## src/rtl/pwm_deadtime_gen.sv

```systemverilog
// -----------------------------------------------------------------------------
// pwm_deadtime_gen
//
// Purpose:
//   Turns the single-ended PWM request from the pipelined PWM counter into a
//   complementary high-side / low-side gate pair for the power-stage pad
//   drivers. Every hand-over between the two sides passes through a
//   programmable dead time. During the dead time both gates are inactive, so
//   the two active levels can never overlap.
//
// Parameters:
//   DT_WIDTH  width of dead_time (cycles)
//   HI_POL    active level of out_hi (1 = active-high)
//   LO_POL    active level of out_lo (1 = active-high)
//
// Ports:
//   clk            in   rising-edge clock
//   rst_n          in   synchronous active-low reset
//   en             in   block enable; 0 forces OFF with both gates inactive
//   pwm_in         in   1 = request high side, 0 = request low side
//   dead_time      in   dead-time length in cycles (0 behaves as 1); sampled
//                       only when a dead-time state is entered
//   out_hi         out  high-side gate (registered)
//   out_lo         out  low-side gate (registered)
//   dt_active      out  1 while a dead time is running (registered)
//   fault          in   (DEADTIME_FAULT_EN) synchronous fault request
//   fault_clr      in   (DEADTIME_FAULT_EN) fault clear
//   fault_latched  out  (DEADTIME_FAULT_EN) registered fault flag
//
// Build option:
//   DEADTIME_FAULT_EN  adds the fault ports and a latched FAULT state that
//                      overrides en and holds both gates inactive until an
//                      explicit clear with fault deasserted.
// -----------------------------------------------------------------------------
module pwm_deadtime_gen #(
    parameter int DT_WIDTH = 16,
    parameter bit HI_POL   = 1'b1,
    parameter bit LO_POL   = 1'b1
) (
    input  logic                clk,
    input  logic                rst_n,
    input  logic                en,
    input  logic                pwm_in,
    input  logic [DT_WIDTH-1:0] dead_time,
`ifdef DEADTIME_FAULT_EN
    input  logic                fault,
    input  logic                fault_clr,
    output logic                fault_latched,
`endif
    output logic                out_hi,
    output logic                out_lo,
    output logic                dt_active
);

    // State encoding
    localparam logic [2:0] ST_OFF      = 3'd0;
    localparam logic [2:0] ST_DT_TO_HI = 3'd1;
    localparam logic [2:0] ST_HI       = 3'd2;
    localparam logic [2:0] ST_DT_TO_LO = 3'd3;
    localparam logic [2:0] ST_LO       = 3'd4;
`ifdef DEADTIME_FAULT_EN
    localparam logic [2:0] ST_FAULT    = 3'd5;
`endif

    // Gate levels for each polarity setting
    localparam logic HI_ON  = HI_POL;
    localparam logic HI_OFF = ~HI_POL;
    localparam logic LO_ON  = LO_POL;
    localparam logic LO_OFF = ~LO_POL;

    localparam logic [DT_WIDTH-1:0] DT_ONE = {{(DT_WIDTH-1){1'b0}}, 1'b1};

    logic [2:0]          state;
    logic [DT_WIDTH-1:0] cnt;
    logic [DT_WIDTH-1:0] cnt_load;

    // Reload value for the dead-time counter: Neff-1, where a programmed
    // zero still yields one both-inactive cycle. The counter then reaches
    // zero Neff-1 edges after entry and the new side turns on one edge later,
    // which gives exactly Neff inactive cycles.
    always_comb begin
        cnt_load = '0;
        if (dead_time != '0)
            cnt_load = dead_time - DT_ONE;
    end

    always_ff @(posedge clk) begin
        if (!rst_n) begin
            state     <= ST_OFF;
            cnt       <= '0;
            out_hi    <= HI_OFF;
            out_lo    <= LO_OFF;
            dt_active <= 1'b0;
`ifdef DEADTIME_FAULT_EN
            fault_latched <= 1'b0;
`endif
        end
`ifdef DEADTIME_FAULT_EN
        else if (fault) begin
            // Fault wins over en and over any hand-over in progress.
            state         <= ST_FAULT;
            cnt           <= '0;
            out_hi        <= HI_OFF;
            out_lo        <= LO_OFF;
            dt_active     <= 1'b0;
            fault_latched <= 1'b1;
        end
        else if (state == ST_FAULT) begin
            // fault is known low here; only an explicit clear leaves FAULT,
            // en has no say while latched.
            out_hi    <= HI_OFF;
            out_lo    <= LO_OFF;
            dt_active <= 1'b0;
            if (fault_clr) begin
                state         <= ST_OFF;
                fault_latched <= 1'b0;
            end
        end
`endif
        else if (!en) begin
            state     <= ST_OFF;
            cnt       <= '0;
            out_hi    <= HI_OFF;
            out_lo    <= LO_OFF;
            dt_active <= 1'b0;
        end
        else begin
            case (state)
                ST_OFF: begin
                    // Leaving OFF always goes through a full dead time.
                    state     <= pwm_in ? ST_DT_TO_HI : ST_DT_TO_LO;
                    cnt       <= cnt_load;
                    out_hi    <= HI_OFF;
                    out_lo    <= LO_OFF;
                    dt_active <= 1'b1;
                end

                ST_HI: begin
                    out_lo <= LO_OFF;
                    if (!pwm_in) begin
                        state     <= ST_DT_TO_LO;
                        cnt       <= cnt_load;
                        out_hi    <= HI_OFF;
                        dt_active <= 1'b1;
                    end
                    else begin
                        out_hi    <= HI_ON;
                        dt_active <= 1'b0;
                    end
                end

                ST_LO: begin
                    out_hi <= HI_OFF;
                    if (pwm_in) begin
                        state     <= ST_DT_TO_HI;
                        cnt       <= cnt_load;
                        out_lo    <= LO_OFF;
                        dt_active <= 1'b1;
                    end
                    else begin
                        out_lo    <= LO_ON;
                        dt_active <= 1'b0;
                    end
                end

                ST_DT_TO_HI: begin
                    out_lo <= LO_OFF;
                    if (!pwm_in) begin
                        // Request flipped back: restart the full count toward
                        // the low side, so short pulses are swallowed.
                        state     <= ST_DT_TO_LO;
                        cnt       <= cnt_load;
                        out_hi    <= HI_OFF;
                        dt_active <= 1'b1;
                    end
                    else if (cnt == '0) begin
                        state     <= ST_HI;
                        out_hi    <= HI_ON;
                        dt_active <= 1'b0;
                    end
                    else begin
                        cnt       <= cnt - DT_ONE;
                        out_hi    <= HI_OFF;
                        dt_active <= 1'b1;
                    end
                end

                ST_DT_TO_LO: begin
                    out_hi <= HI_OFF;
                    if (pwm_in) begin
                        state     <= ST_DT_TO_HI;
                        cnt       <= cnt_load;
                        out_lo    <= LO_OFF;
                        dt_active <= 1'b1;
                    end
                    else if (cnt == '0) begin
                        state     <= ST_LO;
                        out_lo    <= LO_ON;
                        dt_active <= 1'b0;
                    end
                    else begin
                        cnt       <= cnt - DT_ONE;
                        out_lo    <= LO_OFF;
                        dt_active <= 1'b1;
                    end
                end

                default: begin
                    // Unreachable encodings recover to the safe state.
                    state     <= ST_OFF;
                    cnt       <= '0;
                    out_hi    <= HI_OFF;
                    out_lo    <= LO_OFF;
                    dt_active <= 1'b0;
                end
            endcase
        end
    end

endmodule

```

## config.mk

```make
export PLATFORM = asap7
export DESIGN_NAME = pwm_deadtime_gen
export DESIGN_NICKNAME = d
export VERILOG_FILES = /design/src/rtl/pwm_deadtime_gen.sv
export SDC_FILE = /design/constraint.sdc
export NUM_CORES = 1
export LEC_CHECK = 0
export BUFFER_PORTS_ARGS = -buffer_cell BUFx2_ASAP7_75t_R
export CAP_MARGIN = 15
export CORE_AREA = 1 1 8.5 10.2
export CORNER = WC
export CTS_CLUSTER_DIAMETER = 30
export DETAILED_ROUTE_END_ITERATION = 16
export DIE_AREA = 0 0 9.5 11.2
export PLACE_DENSITY = 0.56
export SETUP_SLACK_MARGIN = 50.0
export SYNTH_ARGS = -nofsm -noshare
export SYNTH_HDL_FRONTEND = slang
export SYNTH_SLANG_ARGS = --single-unit
```

## constraint.sdc

```tcl
# times in ps, capacitances in fF
create_clock -name clk -period 1095 [get_ports clk]
set_input_delay 54.75 -clock clk [delete_from_list [all_inputs] [get_ports clk]]
set_output_delay 54.75 -clock clk [all_outputs]
set_load 3 [all_outputs]
```

== Word level (Yosys, flattened, before mapping) ==
Index checks and enable logic that the tools add are counted.
Storage, ports and cells
  bits of input ports: 20
  output and inout port bits: 3
  register bits: 22
  word-level logic and storage cells: 47
Cells by class
  multiplexer cells: 26
  reduce and logical (&&, ||, !) cells: 6
  add/sub/neg operators: 2
  equal/unequal tests: 8
Operator list (number)
  $mux 16: 6
  $pmux 16 s5: 1
  $sub 16x1->16 const B: 2
  $mux 3: 6
  $logic_not 16->1: 1
  $reduce_bool 16->1: 1
  $pmux 3 s5: 1
  $mux 1: 8
  $eq 3x2->1 const B: 2
  $ne 3x3->1 const B: 2
  $pmux 1 s5: 1
  $ne 2x2->1 const B: 2
  $pmux 1 s2: 2
  $reduce_and 2->1: 2
  $reduce_and 4->1: 1
  $eq 3x1->1 const B: 1
  $eq 3x3->1 const B: 1
  $logic_not 3->1: 1
  $mux 2: 1

== Longest topological paths before layout ==
Gate-level depths: netlist of run 1.
  depth after elaboration: 4
  depth in mapped cells: 9
  mapped depth without buffers: 6

== Worst setup path before layout of run 1 ==
No wires, ideal clock.
  path type: register to register
  from: register cnt[0]
  to: register cnt[13]
  path buffers: 1
  clock period less this slack: 497.2 ps
  arrival time: 489.0 ps
  required time: 1086.8 ps
  setup time: 8.2 ps
  cell stages (with the launch flop): 8
  path slack: 597.8 ps
  cell sequence: DFFHQNx1 -> AND5x1 -> AND4x1 -> AND4x1 -> XNOR2x2 -> AO221x1 -> OA211x2 -> BUFx3
On the way
  longest elaborated chain between the ends: 4
  elaborated cells on any way between the ends: 6
  those cells by class: add/sub: 1; mux: 4; reduce/logical: 1
RTL lines
  start, declared: RTL line 74  | logic [DT_WIDTH-1:0] cnt;
  start signal, assigned: RTL line 132  | cnt <= cnt_load;
  start signal, assigned: RTL line 142  | cnt <= cnt_load;
  start signal, assigned: RTL line 156  | cnt <= cnt_load;
  $sub 16x1->16 / $logic_not 16->1 (equally long branches)
  $mux 16 (*): RTL line 176, 196
  $mux 16 (on tied branches): RTL line 190, 168
  $pmux 16 s5 (*): RTL line 128  | case (state)
Mark *: on every way between the ends. The rest lies on a longest branch, timed or not.
A chain may end at the register's enable or synchronous reset.

== Final worst setup path of run 1 ==
Same ends and word-level chain as after synthesis.

==> summary.txt, run 1 <==
Route
  – Vias/cell: 6.70
  – Detailed-route via count: 1,902
  – Wirelength per Cell: 1.81 um
  – DRT Pass-1 Iters: 3
  – Drt initial violations: 40
  – Detail Route Antenna Nets: 0
  – Final Routed Wirelength: 513 um
  – DRC Markers: 0

STA
  – Max Clock Freq: 1800 MHz
  – Final min period: 555 ps
  – # setup viols final: 0
  – Hold_ws: 13.9 ps
  – RSZ-0062 raised after global routing: false
  – Final worst-path cycle share: 50.7%
  – Max-slew headroom: 27.7%
  – PnR worst setup slack: 540 ps
  – Final hold vios: 0
  – Worst-margin pin slew: 231 ps
  – Setup TNS: 0 ps
  – Pins Over Slew Limit: 0
  – Clock skew: 7.34 ps

Layout
  – Diode count: 0
  – Area growth, synth to finish: 7.25%
  – Final Instance Count excl. Fillers: 284
  – Share of layout cells above drive strength 1: 32.1%
  – Final Cell Area: 28.0 sq um
  – Multi-input gate area: 17.0 sq um
  – Fill cells: 354
  – Nets: 240
  – Register Area: 6.42 sq um
  – Final core utilization: 42.2%

Power
  – Power share of the clock group: 17.5%
  – PwrDens: 1630 nW/um^2
  – Sequential power share: 46.9%
  – Internal: 0.0302 mW
  – Tot Pwr: 0.0456 mW
  – Comb pwr share: 35.7%
  – NetSw: 0.0151 mW
  – P_leak: 290 nW
  – Switching share of total power: 33.1%
  – Maximum VDD drop: 364 uV

Flow run
  – MaxCap Viol Count: 0

Placed design
  – IO Port Bufs: 22
  – Placed Cells: 281
  – Pre-CTS WS: 549 ps
  – Post-DP HPWL: 379 um
  – GPL Wtd Cong: 0.522
  – DP Area: 27.8 sq um

Worst setup path
  – Crit path from: cnt[0]
  – Crit-path max cell delay: 125 ps
  – Worst R2R End: cnt[13]
  – WP depth: 6
  – Crit-path cells: AND5x1 > AND4x1 > AND4x1 > XNOR2x2 > AO221x1 > OA211x2
  – CP Launch Type: flop
  – CP endpoint kind: flop
  – Slowest cell on crit path: AND4x1
  – WS Path Type: reg2reg
  – Crit path arrival time: 627 ps
  – Critical Path Sink: cnt[13]
  – Reg-to-Reg Start: cnt[0]
  – Crit-path max FO: 16
  – Worst Path Buf+Inv: 0
  – R2R Setup Slk: 540 ps
  – Worst R2R Path Depth: 6
  – CP required: 1167 ps
  – Most used cell, CP: AND4x1
  – Cell family with most CP delay: simple AND/OR/NAND/NOR gates

Synthesis
  – Simple-gate area share of the yosys netlist: 25.4%
  – Top cell type's share of synthesized area: 24.5%
  – Syn Std Cell Area: 26.1 sq um
  – Post-synth top flop: DFFHQNx1
  – Post-synthesis xor/xnor area fraction: 8.64%
  – Post-synthesis average cell area: 0.120 sq um
  – Async set-reset flop share out of synthesis: 0%
  – Dominant cell type by area after synthesis: DFFHQNx1
  – Adder-Cell Fraction of Synth Area: 0%
  – Largest family of logic cells by synthesized area: compound AO/OA/AOI/OAI gates
  – Yosys reg bits: 22
  – Net Count, Synth: 238
  – Post-synthesis sequential area ratio: 24.5%
  – Unique masters post-synth: 29
  – Largest cells by area after synthesis: DFFHQNx1 (25%), XNOR2x2 (6.7%), BUFx2 (6.4%)
  – Yosys warns: 1
  – Cells after Synth: 218
  – Post-synthesis compound-gate area fraction: 31.1%

Clock network
  – Clock-pin transition on the worst setup and hold timing paths: 60 ps
  – CTS resizes: 0
  – H-tree levels: 1
  – Total CTS buffers: 3
  – Clk buf depth: 2
  – Hold-fix buffers at CTS: 0
  – CTS tree: done
  – Post-CTS setup buffer count: 0
  – CTS Root Cell: BUFx2
  – Clock Sinks: 22
  – Worst skew pair latency: 72 ps

Die
  – Core footprint: 66.4 sq um
  – Die Span Y: 11.2 um
  – Die area: 106 sq um
  – Die Width: 9.50 um
  – Initial core utilization: 39.4%
  – Top-Level Pins: 23
  – # rows: 33

Outcome
  – Status: completed

GRT
  – Tot GR Track Use: 6.07%
  – Largest net degree at the start of global routing: 19
  – Grt total ovfl: 0
  – Vias in the first global route: 1,757
  – First-pass GRT wire length: 824 um

Hold path
  – Min-Delay Path Class: in2reg
cells in the final DEF (no fill, tap or decap), types with 10 or more instances in the layout:
cell and count:
BUFx2 25, NAND2x1 17, AO21x1 14, AND4x1 10
DFFHQNx1 22, XNOR2x2 11, INVx1 19, OA211x2 13
synth_stat cells, types with 7 or more instances:
master    number
AND4x1        10
OAI21x1        9
AO221x1        7
AND2x2         9
NAND2x1       17
BUFx2         23
OA211x2       13
DFFHQNx1      22
AO21x1        14
OR3x1          9
INVx1         19
XNOR2x2       11
worst register-to-register path: stages, from the launching register on:
cell and delay (ps):
DFFHQNx1 117, AND5x1 80, AND4x1 125, AND4x1 77, XNOR2x2 55, AO221x1 45, OA211x2 56
state kept, by name (all words and copies together) (netlist names):
name	count
out_hi	1
cnt	16
state	3
out_lo	1
dt_active	1
power groups by stage:
stage | registers [mW] | logic (mW) | clock network (mW)
2_1_floorplan | 0.0216 | 0.0148 | 0
3_3_place_gp | 0.0221 | 0.0163 | 0
3_5_place_dp | 0.0221 | 0.0163 | 0
4_1_cts | 0.0214 | 0.0163 | 0.00828
5_1_grt | 0.0215 | 0.0171 | 0.00873
6_report | 0.0214 | 0.0163 | 0.00796
layout make-up:
class / instances / share of cell area [%]
clock buffers: 3 / 0.780
inverters: 19 / 2.96
multi-input cells: 152 / 60.8
flip-flops and latches: 22 / 22.9
well taps: 66 / 6.86
repair buffers: 22 / 5.72
per-layer routing:
layer | wire length [um] | global-route usage [%]
M4 | 46 | 1.52
M5 | 6 | 1.56
M3 | 249 | 12.3
M7 | 0 | 0
M2 | 210 | 14.0
M6 | 0 | 0
worst min path at each step:
stage                       start        to  slack (ps)  cells past startpoint
CTS                        pwm_in  state[2]          11                      2
floorplan           dead_time[15]   cnt[15]          85                      3
global placement          cnt[15]   cnt[15]          97                      2
global route               pwm_in  state[2]          10                      2
detailed placement        cnt[15]   cnt[15]          98                      2
finish                     pwm_in  state[2]          14                      2
kinds of logic (layout without fill, tap and decap cells):
kind of cell,count (synthesis),in the layout
AND/OR/NAND/NOR,70,70
XOR/XNOR,14,14
AO/OA/AOI/OAI,68,68
flip-flops,22,22
buffers and inverters,44,44
(Power assumes the default switching activity.)
==> run 2, diff against run 1 <==
==> constraint.sdc (replaced) <==
# times in ps, capacitances in fF
create_clock -name clk -period 520 [get_ports clk]
set_input_delay 26 -clock clk [delete_from_list [all_inputs] [get_ports clk]]
set_output_delay 26 -clock clk [all_outputs]
set_load 3 [all_outputs]
==> run 2 against run 1 <==
  * Cell count is 6.7% higher
  * Global-route usage is 0.53 points higher
  * Critical path depth is 1 higher
  * Maximum frequency is 22% higher
==> summary.txt, run 2 (synthesis gave the netlist of run 1 again) <==
Outcome
  – Status: completed

Clock network
  – H-tree levels: 1
  – CTS resizes: 0
  – Worst skew pair latency: 72 ps
  – Total CTS buffers: 3
  – Clock Sinks: 22
  – Clk buf depth: 2
  – Clock-pin transition on the worst setup and hold timing paths: 61 ps
  – CTS Root Cell: BUFx2
  – CTS tree: done

STA
  – Setup TNS: 0 ps
  – Final worst-path cycle share: 87.4%
  – Max-slew headroom: 36.8%
  – Final hold vios: 0
  – Pins Over Slew Limit: 0
  – # setup viols final: 0
  – Worst-margin pin slew: 202 ps
  – Max Clock Freq: 2200 MHz
  – Final min period: 454 ps
  – RSZ-0062 raised after global routing: false
  – Clock skew: 7.44 ps

Layout
  – Largest registers: cnt (16), state (3)
  – Most frequent cells in the layout: BUFx2 (41), DFFHQNx1 (22), INVx1 (19)
  – Most common cell after layout, fill and taps aside: BUFx2
  – Area growth, synth to finish: 13.6%
  – Nets: 258
  – Diode count: 0
  – Largest register FFs: 16
  – Final Instance Count excl. Fillers: 303
  – Largest register by flop count: cnt
  – Share of layout cells above drive strength 1: 38.4%

Route
  – Drt initial violations: 47
  – Vias/cell: 6.55
  – Detailed-route via count: 1,986
  – Final Routed Wirelength: 545 um
  – Detail Route Antenna Nets: 0
  – DRC Markers: 0
  – Wirelength per Cell: 1.80 um
  – DRT Pass-1 Iters: 2

Worst setup path
  – CP required: 571 ps
  – Crit-path max FO: 8
  – WS Path Type: reg2reg
  – CP endpoint kind: flop
  – Worst R2R End: cnt[10]
  – Worst R2R Path Depth: 7
  – Reg-to-Reg Start: cnt[0]
  – CP Launch Type: flop
  – Crit path arrival time: 506 ps
  – R2R Setup Slk: 66 ps

Placed design
  – IO Port Bufs: 22
  – GPL Wtd Cong: 0.550
  – Placed Cells: 293
  – Post-DP HPWL: 427 um

GRT
  – Largest net degree at the start of global routing: 17
  – Tot GR Track Use: 6.60%
  – Grt total ovfl: 0
  – Vias in the first global route: 1,875
  – First-pass GRT wire length: 896 um

Power
  – Maximum VDD drop: 924 uV
  – Tot Pwr: 0.103 mW
  – P_leak: 316 nW
  – PwrDens: 3460 nW/um^2

Die
  – Die area: 106 sq um
  – # rows: 33
  – Initial core utilization: 39.4%
  – Die Span Y: 11.2 um
  – Top-Level Pins: 23
  – Die Width: 9.50 um
  – Core footprint: 66.4 sq um

Hold path
  – Hold Crit Depth: 3
  – Hold_sp: pwm_in
  – Min-Delay Path Class: in2reg
  – Hold EP: out_lo

Flow run
  – MaxCap Viol Count: 0
==> run 2: cell count changes in the layout (fill, tap and decap cells not counted) <==
cell,change
AND4x1,-1
AND5x1,-1
BUFx3,+2
AND5x2,+1
AND4x2,+1
BUFx4f,+1
BUFx2,+16
==> run 2: repair_timing <==
action	CTS	global route
hold endpoints to repair	2	0
hold buffers	1	0
setup endpoints to repair	0	2
setup buffers	0	5
==> run 2: layout make-up <==
| cell class | instances | area (sq um) |
|---|---|---|
| fillers | 359 | 36.7 |
| multi-input cells | 152 | 17.2 |
| flip-flops and latches | 22 | 6.42 |
| repair buffers | 40 | 2.95 |
| well taps | 66 | 1.92 |
| inverters | 19 | 0.831 |
| clock buffers | 4 | 0.335 |
==> run 2: how the worst max path moves through the flow <==
stage                             from      end  slack, ps  cells after the start
after floorplan                 cnt[0]  cnt[13]         38                      7
after global placement          cnt[0]  cnt[10]         68                      7
after detailed placement  dead_time[3]  cnt[14]         64                      7
after CTS                     state[1]   cnt[4]         55                      7
after global routing            cnt[0]  cnt[10]         56                      7
final                           cnt[0]  cnt[10]         66                      7
==> run 2: worst max-delay path, stage by stage, from the launching register on <==
cell and delay [ps]:
DFFHQNx1 95, AND5x2 68, AND4x2 74, BUFx3 48, AND4x1 54, OA21x2 37, AO21x1 22, OA211x2 36
==> run 2: report_power, final <==
group / leakage (nW) / total, mW / switching [mW] / internal [mW]
clock network: 4.71 / 0.0196 / 0.0123 / 0.00739
registers: 59.0 / 0.0439 / 0.00207 / 0.0418
logic: 252 / 0.0391 / 0.0189 / 0.0200
==> run 2: stage by stage <==
stage                     setup slack (ps)  hold slack (ps)  area (sq um)  util [%]
after floorplan                       37.7             56.3          26.3         -
after global placement                67.7             71.4          28.9      43.5
after detailed placement              64.0             71.9          28.9      43.5
after CTS                             54.9             1.01          29.3      44.1
after global routing                  55.7            0.304          29.7      44.7
final                                 65.5             4.05          29.7      44.7
==> run 2: metal layers <==
layer | global-route usage, % | wire (um) | vias to the layer above
M6 | 0 | 0 | 0
M7 | 0 | 0 | -
M1 | - | - | 821
M4 | 1.49 | 38 | 5
M2 | 14.8 | 222 | 1077
M3 | 14.0 | 274 | 83
M5 | 1.44 | 9 | 0
